==> src/rtl/parity_ctrl_pkg.sv <==
// Shared definitions for the parity error controller: FSM state encoding and
// default parameter values used by the top level and its arbiter.
package parity_ctrl_pkg;

  typedef enum logic [1:0] {
    ST_IDLE = 2'd0,
    ST_CALC = 2'd1,
    ST_CMP  = 2'd2
  } state_t;

  localparam int DEF_DATA_WIDTH   = 32;
  localparam int DEF_PARITY_WIDTH = 4;
  localparam int DEF_N_REQ        = 4;
  localparam int DEF_CNT_WIDTH    = 16;

endpackage

==> src/rtl/parity_rr_arb.sv <==
// Round-robin arbiter: one-hot grant to the first asserted request found
// when scanning upward from the pointer, wrapping modulo N_REQ.
module parity_rr_arb
  import parity_ctrl_pkg::*;
#(
  parameter int N_REQ = DEF_N_REQ,
  parameter int IDX_W = $clog2(N_REQ)
) (
  input  logic [N_REQ-1:0] req,
  input  logic [IDX_W-1:0] ptr,
  output logic [N_REQ-1:0] grant
);

  logic [IDX_W-1:0] idx;
  logic             found;

  // N_REQ is a power of two, so the index wraps by plain truncation.
  always_comb begin
    grant = '0;
    found = 1'b0;
    idx   = '0;
    for (int i = 0; i < N_REQ; i++) begin
      idx = ptr + IDX_W'(i);
      if (!found && req[idx]) begin
        grant[idx] = 1'b1;
        found      = 1'b1;
      end
    end
  end

endmodule

==> src/rtl/parity_err_ctrl.sv <==
// Arbitrated odd-parity checker: accepts one request at a time, compares its
// per-lane parity two cycles later, and tracks sticky per-source error flags.
module parity_err_ctrl
  import parity_ctrl_pkg::*;
#(
  parameter int DATA_WIDTH   = DEF_DATA_WIDTH,
  parameter int PARITY_WIDTH = DEF_PARITY_WIDTH,
  parameter int N_REQ        = DEF_N_REQ,
  parameter int CNT_WIDTH    = DEF_CNT_WIDTH
) (
  input  logic                          i_clk,
  input  logic                          i_rst_n,
  input  logic                          i_en,
  input  logic [N_REQ-1:0]              i_req_valid,
  input  logic [N_REQ*DATA_WIDTH-1:0]   i_req_data,
  input  logic [N_REQ*PARITY_WIDTH-1:0] i_req_par,
  output logic [N_REQ-1:0]              o_req_ready,
  output logic                          o_res_valid,
  output logic [$clog2(N_REQ)-1:0]      o_res_src,
  output logic [PARITY_WIDTH-1:0]       o_res_err,
  input  logic [N_REQ-1:0]              i_irq_en,
  input  logic [N_REQ-1:0]              i_irq_clr,
  output logic [N_REQ-1:0]              o_irq_status,
  output logic                          o_irq,
  input  logic                          i_cnt_clr,
  output logic [CNT_WIDTH-1:0]          o_err_cnt
);

  localparam int IDX_W = $clog2(N_REQ);
  localparam int LANE  = DATA_WIDTH / PARITY_WIDTH;

  state_t                    state_reg;
  logic [IDX_W-1:0]          ptr_reg;
  logic [DATA_WIDTH-1:0]     cap_data_reg;
  logic [PARITY_WIDTH-1:0]   cap_par_reg;
  logic [IDX_W-1:0]          cap_idx_reg;
  logic                      res_valid_reg;
  logic [IDX_W-1:0]          res_src_reg;
  logic [PARITY_WIDTH-1:0]   res_err_reg;
  logic [N_REQ-1:0]          irq_status_reg;
  logic [CNT_WIDTH-1:0]      err_cnt_reg;

  logic [N_REQ-1:0]          grant;
  logic [IDX_W-1:0]          win_idx;
  logic                      accept;
  logic [PARITY_WIDTH-1:0]   lane_par;
  logic                      err_hit;
  logic [N_REQ-1:0]          set_mask;

  parity_rr_arb #(
    .N_REQ (N_REQ),
    .IDX_W (IDX_W)
  ) u_arb (
    .req   (i_req_valid),
    .ptr   (ptr_reg),
    .grant (grant)
  );

  always_comb begin
    win_idx = '0;
    for (int i = 0; i < N_REQ; i++) begin
      if (grant[i]) win_idx = IDX_W'(i);
    end
  end

  assign accept      = (state_reg == ST_IDLE) && i_en && (|i_req_valid);
  assign o_req_ready = accept ? grant : '0;

  for (genvar gi = 0; gi < PARITY_WIDTH; gi++) begin : g_lane
    assign lane_par[gi] = ~^cap_data_reg[gi*LANE +: LANE];
  end

  always_ff @(posedge i_clk or negedge i_rst_n) begin
    if (!i_rst_n) begin
      state_reg     <= ST_IDLE;
      ptr_reg       <= '0;
      cap_data_reg  <= '0;
      cap_par_reg   <= '0;
      cap_idx_reg   <= '0;
      res_valid_reg <= 1'b0;
      res_src_reg   <= '0;
      res_err_reg   <= '0;
    end else begin
      case (state_reg)
        ST_IDLE: begin
          res_valid_reg <= 1'b0;
          if (accept) begin
            cap_data_reg <= i_req_data[win_idx*DATA_WIDTH +: DATA_WIDTH];
            cap_par_reg  <= i_req_par[win_idx*PARITY_WIDTH +: PARITY_WIDTH];
            cap_idx_reg  <= win_idx;
            ptr_reg      <= win_idx + IDX_W'(1);
            state_reg    <= ST_CALC;
          end
        end
        ST_CALC: begin
          // Computed parity is registered already folded against the expected value.
          res_err_reg   <= lane_par ^ cap_par_reg;
          res_src_reg   <= cap_idx_reg;
          res_valid_reg <= 1'b1;
          state_reg     <= ST_CMP;
        end
        ST_CMP: begin
          res_valid_reg <= 1'b0;
          state_reg     <= ST_IDLE;
        end
        default: begin
          res_valid_reg <= 1'b0;
          state_reg     <= ST_IDLE;
        end
      endcase
    end
  end

  assign err_hit = res_valid_reg && (|res_err_reg);

  always_comb begin
    set_mask = '0;
    if (err_hit) set_mask[res_src_reg] = 1'b1;
  end

  // A new error always beats a same-cycle clear, for both flags and counter.
  always_ff @(posedge i_clk or negedge i_rst_n) begin
    if (!i_rst_n) begin
      irq_status_reg <= '0;
      err_cnt_reg    <= '0;
    end else begin
      irq_status_reg <= (irq_status_reg & ~i_irq_clr) | set_mask;
      if (err_hit) begin
        if (i_cnt_clr)
          err_cnt_reg <= CNT_WIDTH'(1);
        else if (err_cnt_reg != {CNT_WIDTH{1'b1}})
          err_cnt_reg <= err_cnt_reg + CNT_WIDTH'(1);
      end else if (i_cnt_clr) begin
        err_cnt_reg <= '0;
      end
    end
  end

  assign o_res_valid  = res_valid_reg;
  assign o_res_src    = res_src_reg;
  assign o_res_err    = res_err_reg;
  assign o_irq_status = irq_status_reg;
  assign o_irq        = |(irq_status_reg & i_irq_en);
  assign o_err_cnt    = err_cnt_reg;

endmodule

==> config.mk <==
export PLATFORM = ihp-sg13g2
export DESIGN_NAME = parity_err_ctrl
export DESIGN_NICKNAME = d
export VERILOG_FILES = /design/src/rtl/parity_ctrl_pkg.sv /design/src/rtl/parity_rr_arb.sv /design/src/rtl/parity_err_ctrl.sv
export SDC_FILE = /design/constraint.sdc
export NUM_CORES = 1
export LEC_CHECK = 0
export BUFFER_PORTS_ARGS = -buffer_cell sg13g2_buf_2
export CORE_MARGIN = 17
export CORE_UTILIZATION = 40
export DETAILED_ROUTE_END_ITERATION = 16
export HOLD_SLACK_MARGIN = 0.03
export PLACE_DENSITY = 0.7
export SLEW_MARGIN = 20
export SYNTH_ARGS = -nofsm -noshare
export SYNTH_HDL_FRONTEND = slang
export SYNTH_SLANG_ARGS = --single-unit
==> constraint.sdc <==
create_clock -name i_clk -period 1.5 [get_ports i_clk]
set_clock_uncertainty 0.05 [all_clocks]
set_input_delay 0.375 -clock i_clk [delete_from_list [all_inputs] [get_ports i_clk]]
set_output_delay 0.375 -clock i_clk [all_outputs]
set_load 0.02 [all_outputs]
==> impl_metrics.py, run 1 <==
metrics = {
    "layout": {
        "fin_area_sq_um": 11300,
        "antenna_cells": 0,
        "largest_reg_flops": 32,
        "layout-drive-gt1-share": 0.337,
        "nNetsFinal": 926,
        "utilization": 0.562,
        "area_growth_pct": 36.2,
    },
    "route": {
        "via_count": 4189,
        "first_pass_iters": 4,
        "dr.max_layer_used": "Metal4",
        "antenna_left": 0,
        "viasPerCell": 5.41,
        "wl_metal4_um": 411,
        "wl_per_cell_um": 25.3,
        "drt_iter0_drc": 233,
        "wl_metal3_mm": 8.86,
        "wl_mm": 19.6,
        "drt-metal2-wl_mm": 10.3,
        "drc": 0,
    },
    "logic_synthesis": {
        "synth-simple-area-share": 0.0903,
        "syn_inst": 495,
        "synth-main-ff-cell": "dfrbpq_1",
        "synth_top_cell_area_share": 0.408,
        "synth.most_common_cell": "inv_1",
        "seq_area_frac_synth": 0.408,
        "syn_area_sq_um": 8280,
        "synth_compound_area_frac": 0.138,
        "synth.largest_area_cell": "dfrbpq_1",
        "syn_area_per_cell_sq_um": 16.7,
        "synth_area_leaders": "dfrbpq_1 41%, mux2_1 14%, o21ai_1 6.0%, inv_1 5.7%, a22oi_1 5.2%",
        "synth_warnings": 1,
        "synth_comb_area_leader": "multiplexers",
        "yosys.area_share.xor_xnor": 0.0631,
        "syn_nets": 655,
        "ys_ff_latch": 69,
        "synth_common_cells": "86 x inv_1, 69 x dfrbpq_1, 65 x mux2_1",
        "synth_cell_types": 32,
        "synth_mux_area_frac": 0.162,
    },
    "power_and_ir_drop": {
        "irDropWorstVdd_uv": 15900,
        "p_int_mw": 6.62,
        "sw_frac_of_total": 0.250,
        "power.total_mw": 8.82,
        "power.switching_mw": 2.20,
        "powerDensity_nw_per_um2": 782,
        "comb_power_share": 0.324,
        "pwr-share-seq": 0.419,
        "clkPwrFrac": 0.257,
        "p_leak_nw": 644,
    },
    "global_route": {
        "grt_pass1_vias": 4546,
        "globalRoute.totalOverflow": 0,
        "grt_max_degree": 17,
        "grt_pass1_wl_mm": 29.6,
        "antenna_found_initial": 0,
        "grt_usage": 0.0831,
    },
    "placement": {
        "place_congestion": 0.615,
        "place_area_sq_um": 10100,
        "dp_hpwl_mm": 16.1,
        "portBuffers": 191,
        "pre_cts_ws_ns": -0.151,
    },
    "setup_path": {
        "slowest_stage": "dfrbpq_2",
        "max_stage_delay_ns": 0.20,
        "critPathCaptureType": "output port",
        "critPathKind": "flip-flop to output port",
        "path_cells": "a21o_1 > a221oi_1 > buf_2 > and2_2 > buf_8",
        "required_ns": 1.07,
        "arrival_ns": 1.09,
        "startpoint_type": "flip-flop",
        "critical_path.max_fanout": 4,
    },
    "outcome": {
        "violations": "fanout limit, setup timing",
        "status": "finished with violations",
    },
    "cts": {
        "h-tree-depth": 4,
        "hold_buffers": 0,
        "cts_num_sinks": 69,
        "cts_tree": "built",
        "cts_buffer_depth": 2,
        "clk_pin_slew_ns": 0.03,
        "cts_made_buffers": 17,
        "cts_root_buf": "buf_8",
        "clk_latency_ns": 0.30,
    },
    "timing": {
        "fmax_ghz": 0.661,
        "hold_viol": 0,
        "worst_hold_slack_ns": 0.170,
        "worst_slew_pin_slew_ns": 0.264,
        "finalCritPeriodShare": 1.01,
        "finalSetupViolCount": 1,
        "min_period_ns": 1.51,
        "slew_violations": 0,
        "relSlewSlack": 0.895,
        "grt_setup_unrepaired": "true",
        "drv_fanout": 1,
        "layout_setup_ws_ns": -0.0134,
    },
    "job": {
        "maxCapViolations": 0,
    },
    "floorplanning": {
        "die_area_sq_um": 31600,
        "tap-cell-count": 0,
        "core-area_sq_um": 20100,
        "rows": 37,
        "ioPinCount": 192,
        "floorplan.die.width_um": 178,
        "die_h_um": 178,
        "start_util": 0.413,
    },
    "hold_path": {
        "worstHoldPathType": "input pin to flip-flop",
    },
}
## layout by cell type (no fill, tap or decap), types with 2 or more instances in the layout
cell type / synthesis / final
xnor2_1: 28 / 28
nand2b_1: 8 / 7
nor3_1: 10 / 10
nor2b_1: 5 / 5
o21ai_1: 55 / 55
a21o_1: 3 / 3
and3_1: 2 / 2
mux2_1: 65 / 65
buf_1: 7 / 58
nor4_1: 3 / 3
buf_2: 4 / 199
buf_4: 8 / 6
mux2_2: 8 / 8
inv_1: 86 / 97
dfrbpq_2: 0 / 2
nand4_1: 5 / 5
nor2_1: 14 / 12
or4_1: 2 / 2
nor2_2: 0 / 2
and2_1: 7 / 6
dfrbpq_1: 69 / 67
a21oi_1: 14 / 13
and4_1: 3 / 3
buf_16: 7 / 17
or2_1: 2 / 2
nand2_1: 13 / 13
buf_8: 6 / 21
xor2_1: 8 / 8
a221oi_1: 3 / 3
a22oi_1: 40 / 40
nand3_1: 7 / 7
## stage by stage
step / instances / TNS (ns)
after floorplan: 495 / -0.0105
after global placement: 723 / -2.24
after detailed placement: 724 / -4.28
after CTS: 766 / -0.0635
after global routing: 775 / -0.752
final: 775 / -0.0134
## layout make-up
class,count,area (sq um)
Fill cell,1091,8790
Multi-Input combinational cell,306,3770
Inverter,88,486
Sequential cell,69,3380
Clock inverter,11,59.9
Clock buffer,17,749
Timing Repair Buffer,284,2830
## worst paths after layout
check                                    start               end  slack (ns)  cells after the start
worst min-delay path              i_irq_clr[3]   o_irq_status[3]        0.17                      2
max in group asynchronous              i_rst_n  cap_data_reg[17]        0.65                      4
min in group asynchronous              i_rst_n  cap_data_reg[30]        0.34                      2
worst max register to register      ptr_reg[0]   cap_data_reg[7]        0.03                     11
worst max-delay path                ptr_reg[1]    o_req_ready[1]       -0.01                      5
worst min register to register  cap_idx_reg[0]      o_res_src[0]        0.25                      2
## worst max-delay path, delay by kind of cell (launching register included)
family,cells,cell delay (ns)
buffers and inverters,2,0.22
DFF,1,0.20
and+or+nand+nor,1,0.11
AOI/OAI and AO/OA,2,0.29
## kinds of logic (layout without fill, tap and decap cells)
group | count (synthesis) | in the layout
flip-flops | 69 | 69
XOR/XNOR | 36 | 36
AND/OR/NAND/NOR | 82 | 82
AO/OA/AOI/OAI | 115 | 115
multiplexers | 73 | 73
buffers and inverters | 120 | 400
## repair_timing
action / 4_1_cts / 5_1_grt
setup buffers: 16 / 9
endpoints found under the setup margin: 4 / 37
pin swaps: 9 / 9
endpoints found under the hold margin: 0 / 0
resized for setup: 13 / 12
## power groups by stage
stage | clock (mW) | combinational [mW] | sequential (mW)
after detailed placement | 0 | 2.69 | 3.72
after floorplan | 0 | 2.13 | 3.68
after global routing | 2.38 | 3.14 | 3.76
after CTS | 2.30 | 2.77 | 3.70
final | 2.27 | 2.86 | 3.69
after global placement | 0 | 2.63 | 3.71
## per-layer routing
| layer | GRT usage | vias up |
|---|---|---|
| Metal5 | 0 | - |
| Metal3 | 0.137 | 73 |
| Metal2 | 0.201 | 1838 |
| Metal1 | - | 2278 |
| Metal4 | 0.00142 | 0 |
Power figures use the tool's default switching activity.
==> inputs of run 2 (changes only) <==
REMOVE_ABC_BUFFERS = 1   (was unset)
==> impl_metrics.py, run 2 (synthesis results as in run 1) <==
metrics = {
    "cts": {
        "cts_made_buffers": 17,
        "h-tree-depth": 4,
        "clk_pin_slew_ns": 0.03,
        "cts_root_buf": "buf_8",
        "hold_buffers": 0,
        "cts_buffer_depth": 2,
        "clk_latency_ns": 0.29,
        "cts_num_sinks": 69,
        "cts_tree": "built",
    },
    "setup_path": {
        "r2r_start": "ptr_reg[1]",
        "startpoint": "ptr_reg[1]",
        "critical_path.max_fanout": 6,
        "required_ns": 1.07,
        "critPathCaptureType": "output port",
        "critPathKind": "flip-flop to output port",
        "startpoint_type": "flip-flop",
        "arrival_ns": 1.15,
    },
    "power_and_ir_drop": {
        "power.switching_mw": 2.25,
        "p_leak_nw": 656,
        "sw_frac_of_total": 0.255,
        "comb_power_share": 0.326,
        "pwr-share-seq": 0.417,
        "clkPwrFrac": 0.256,
        "p_int_mw": 6.58,
        "irDropWorstVdd_uv": 7890,
        "powerDensity_nw_per_um2": 793,
    },
    "global_route": {
        "grt_pass1_wl_mm": 29.8,
        "antenna_found_initial": 0,
        "globalRoute.totalOverflow": 0,
        "grt_pass1_vias": 4651,
        "grt_max_degree": 17,
        "grt_usage": 0.0824,
    },
    "timing": {
        "tns_ns": -0.0949,
        "hold_viol": 0,
        "fmax_ghz": 0.636,
        "finalCritPeriodShare": 1.05,
        "worst_slew_pin_slew_ns": 0.304,
        "min_period_ns": 1.57,
        "grt_setup_unrepaired": "true",
        "slew_violations": 0,
        "relSlewSlack": 0.879,
        "drv_fanout": 1,
        "finalSetupViolCount": 2,
        "layout_setup_ws_ns": -0.0728,
    },
    "layout": {
        "area_growth_pct": 34.6,
        "antenna_cells": 0,
        "layout_commonest_cell": "buf_2",
        "most-common-layout-cells": "201 x buf_2, 96 x inv_1, 66 x dfrbpq_1",
        "layout-drive-gt1-share": 0.340,
        "largest_reg_flops": 32,
        "nNetsFinal": 912,
        "fin_area_sq_um": 11100,
    },
    "floorplanning": {
        "start_util": 0.413,
        "tap-cell-count": 0,
        "ioPinCount": 192,
        "die_h_um": 178,
        "die_area_sq_um": 31600,
        "floorplan.die.width_um": 178,
        "rows": 37,
        "core-area_sq_um": 20100,
    },
    "placement": {
        "pre_cts_ws_ns": -0.120,
        "dp_hpwl_mm": 16.2,
        "portBuffers": 191,
        "place_congestion": 0.621,
        "place_area_sq_um": 10000,
    },
    "route": {
        "drc": 0,
        "viasPerCell": 5.61,
        "drt_iter0_drc": 197,
        "first_pass_iters": 4,
        "antenna_left": 0,
        "via_count": 4270,
        "wl_per_cell_um": 26.0,
        "wl_mm": 19.8,
    },
    "outcome": {
        "violations": "fanout limit, setup timing",
        "status": "finished with violations",
    },
    "hold_path": {
        "hp-start": "i_irq_clr[3]",
        "worstHoldPathType": "input pin to flip-flop",
    },
    "job": {
        "maxCapViolations": 0,
    },
}
run 2: cell count changes in the layout (fill, tap and decap cells not counted):
cell / before / now
and2_1: 6 / 7
a21oi_1: 13 / 14
and2_2: 1 / 0
a21oi_2: 1 / 0
buf_2: 199 / 201
dfrbpq_1: 67 / 66
inv_1: 97 / 96
buf_1: 58 / 46
buf_4: 6 / 3
dfrbpq_2: 2 / 3
buf_8: 21 / 20
inv_2: 1 / 2
run 2: per-layer routing:
| metal | up-vias | routed length [um] | track usage |
|---|---|---|---|
| Metal5 | - | 0 | 0 |
| Metal2 | 1924 | 9660 | 0.191 |
| Metal1 | 2249 | - | - |
| Metal4 | 0 | 543 | 0.000570 |
| Metal3 | 97 | 9610 | 0.143 |
run 2: stage by stage:
step	hold WS (ns)	instances	utilization	total power [mW]
2_1_floorplan	0.212	463	-	5.66
6_report	0.166	761	0.555	8.84
3_5_place_dp	0.235	717	0.500	6.48
4_1_cts	0.151	754	0.548	8.82
5_1_grt	0.154	761	0.555	9.27
3_3_place_gp	0.237	717	0.500	6.40
run 2: final timing paths:
| check | to | slack (ns) | depth (start not counted) |
|---|---|---|---|
| max | o_req_ready[2] | -0.07 | 7 |
| max reg2reg | cap_data_reg[27] | 0.03 | 10 |
| max in group asynchronous | cap_data_reg[11] | 0.77 | 3 |
| min in group asynchronous | o_err_cnt[8] | 0.27 | 1 |
| min reg2reg | o_res_src[0] | 0.24 | 2 |
| min | o_irq_status[3] | 0.17 | 2 |
run 2: timing repair:
item | CTS | global route
gates resized for setup | 10 | 10
pin swaps | 4 | 9
setup buffers | 9 | 10
endpoints found under the setup margin | 3 | 32
run 2: critical path, stage by stage, from the launching register on:
cell and delay (ns):
dfrbpq_2 0.19, buf_1 0.09, buf_8 0.09, o21ai_1 0.10
a22oi_1 0.09, nand2b_2 0.13, nor2_2 0.08, buf_8 0.09
run 2: area by class of cell:
type | instances | area, sq um
clock buffer | 17 | 749
clock inverter | 11 | 59.9
fill | 1070 | 8930
inverter | 88 | 488
multi-input combinational | 306 | 3760
sequential | 69 | 3390
timing repair buffer | 270 | 2690
run 2: power groups by stage:
stage | Clock [mW] | Sequential (mW) | Combinational [mW]
global placement | 0 | 3.70 | 2.71
CTS | 2.30 | 3.69 | 2.83
floorplan | 0 | 3.69 | 1.98
detailed placement | 0 | 3.71 | 2.77
finish | 2.27 | 3.69 | 2.88
global route | 2.38 | 3.75 | 3.15
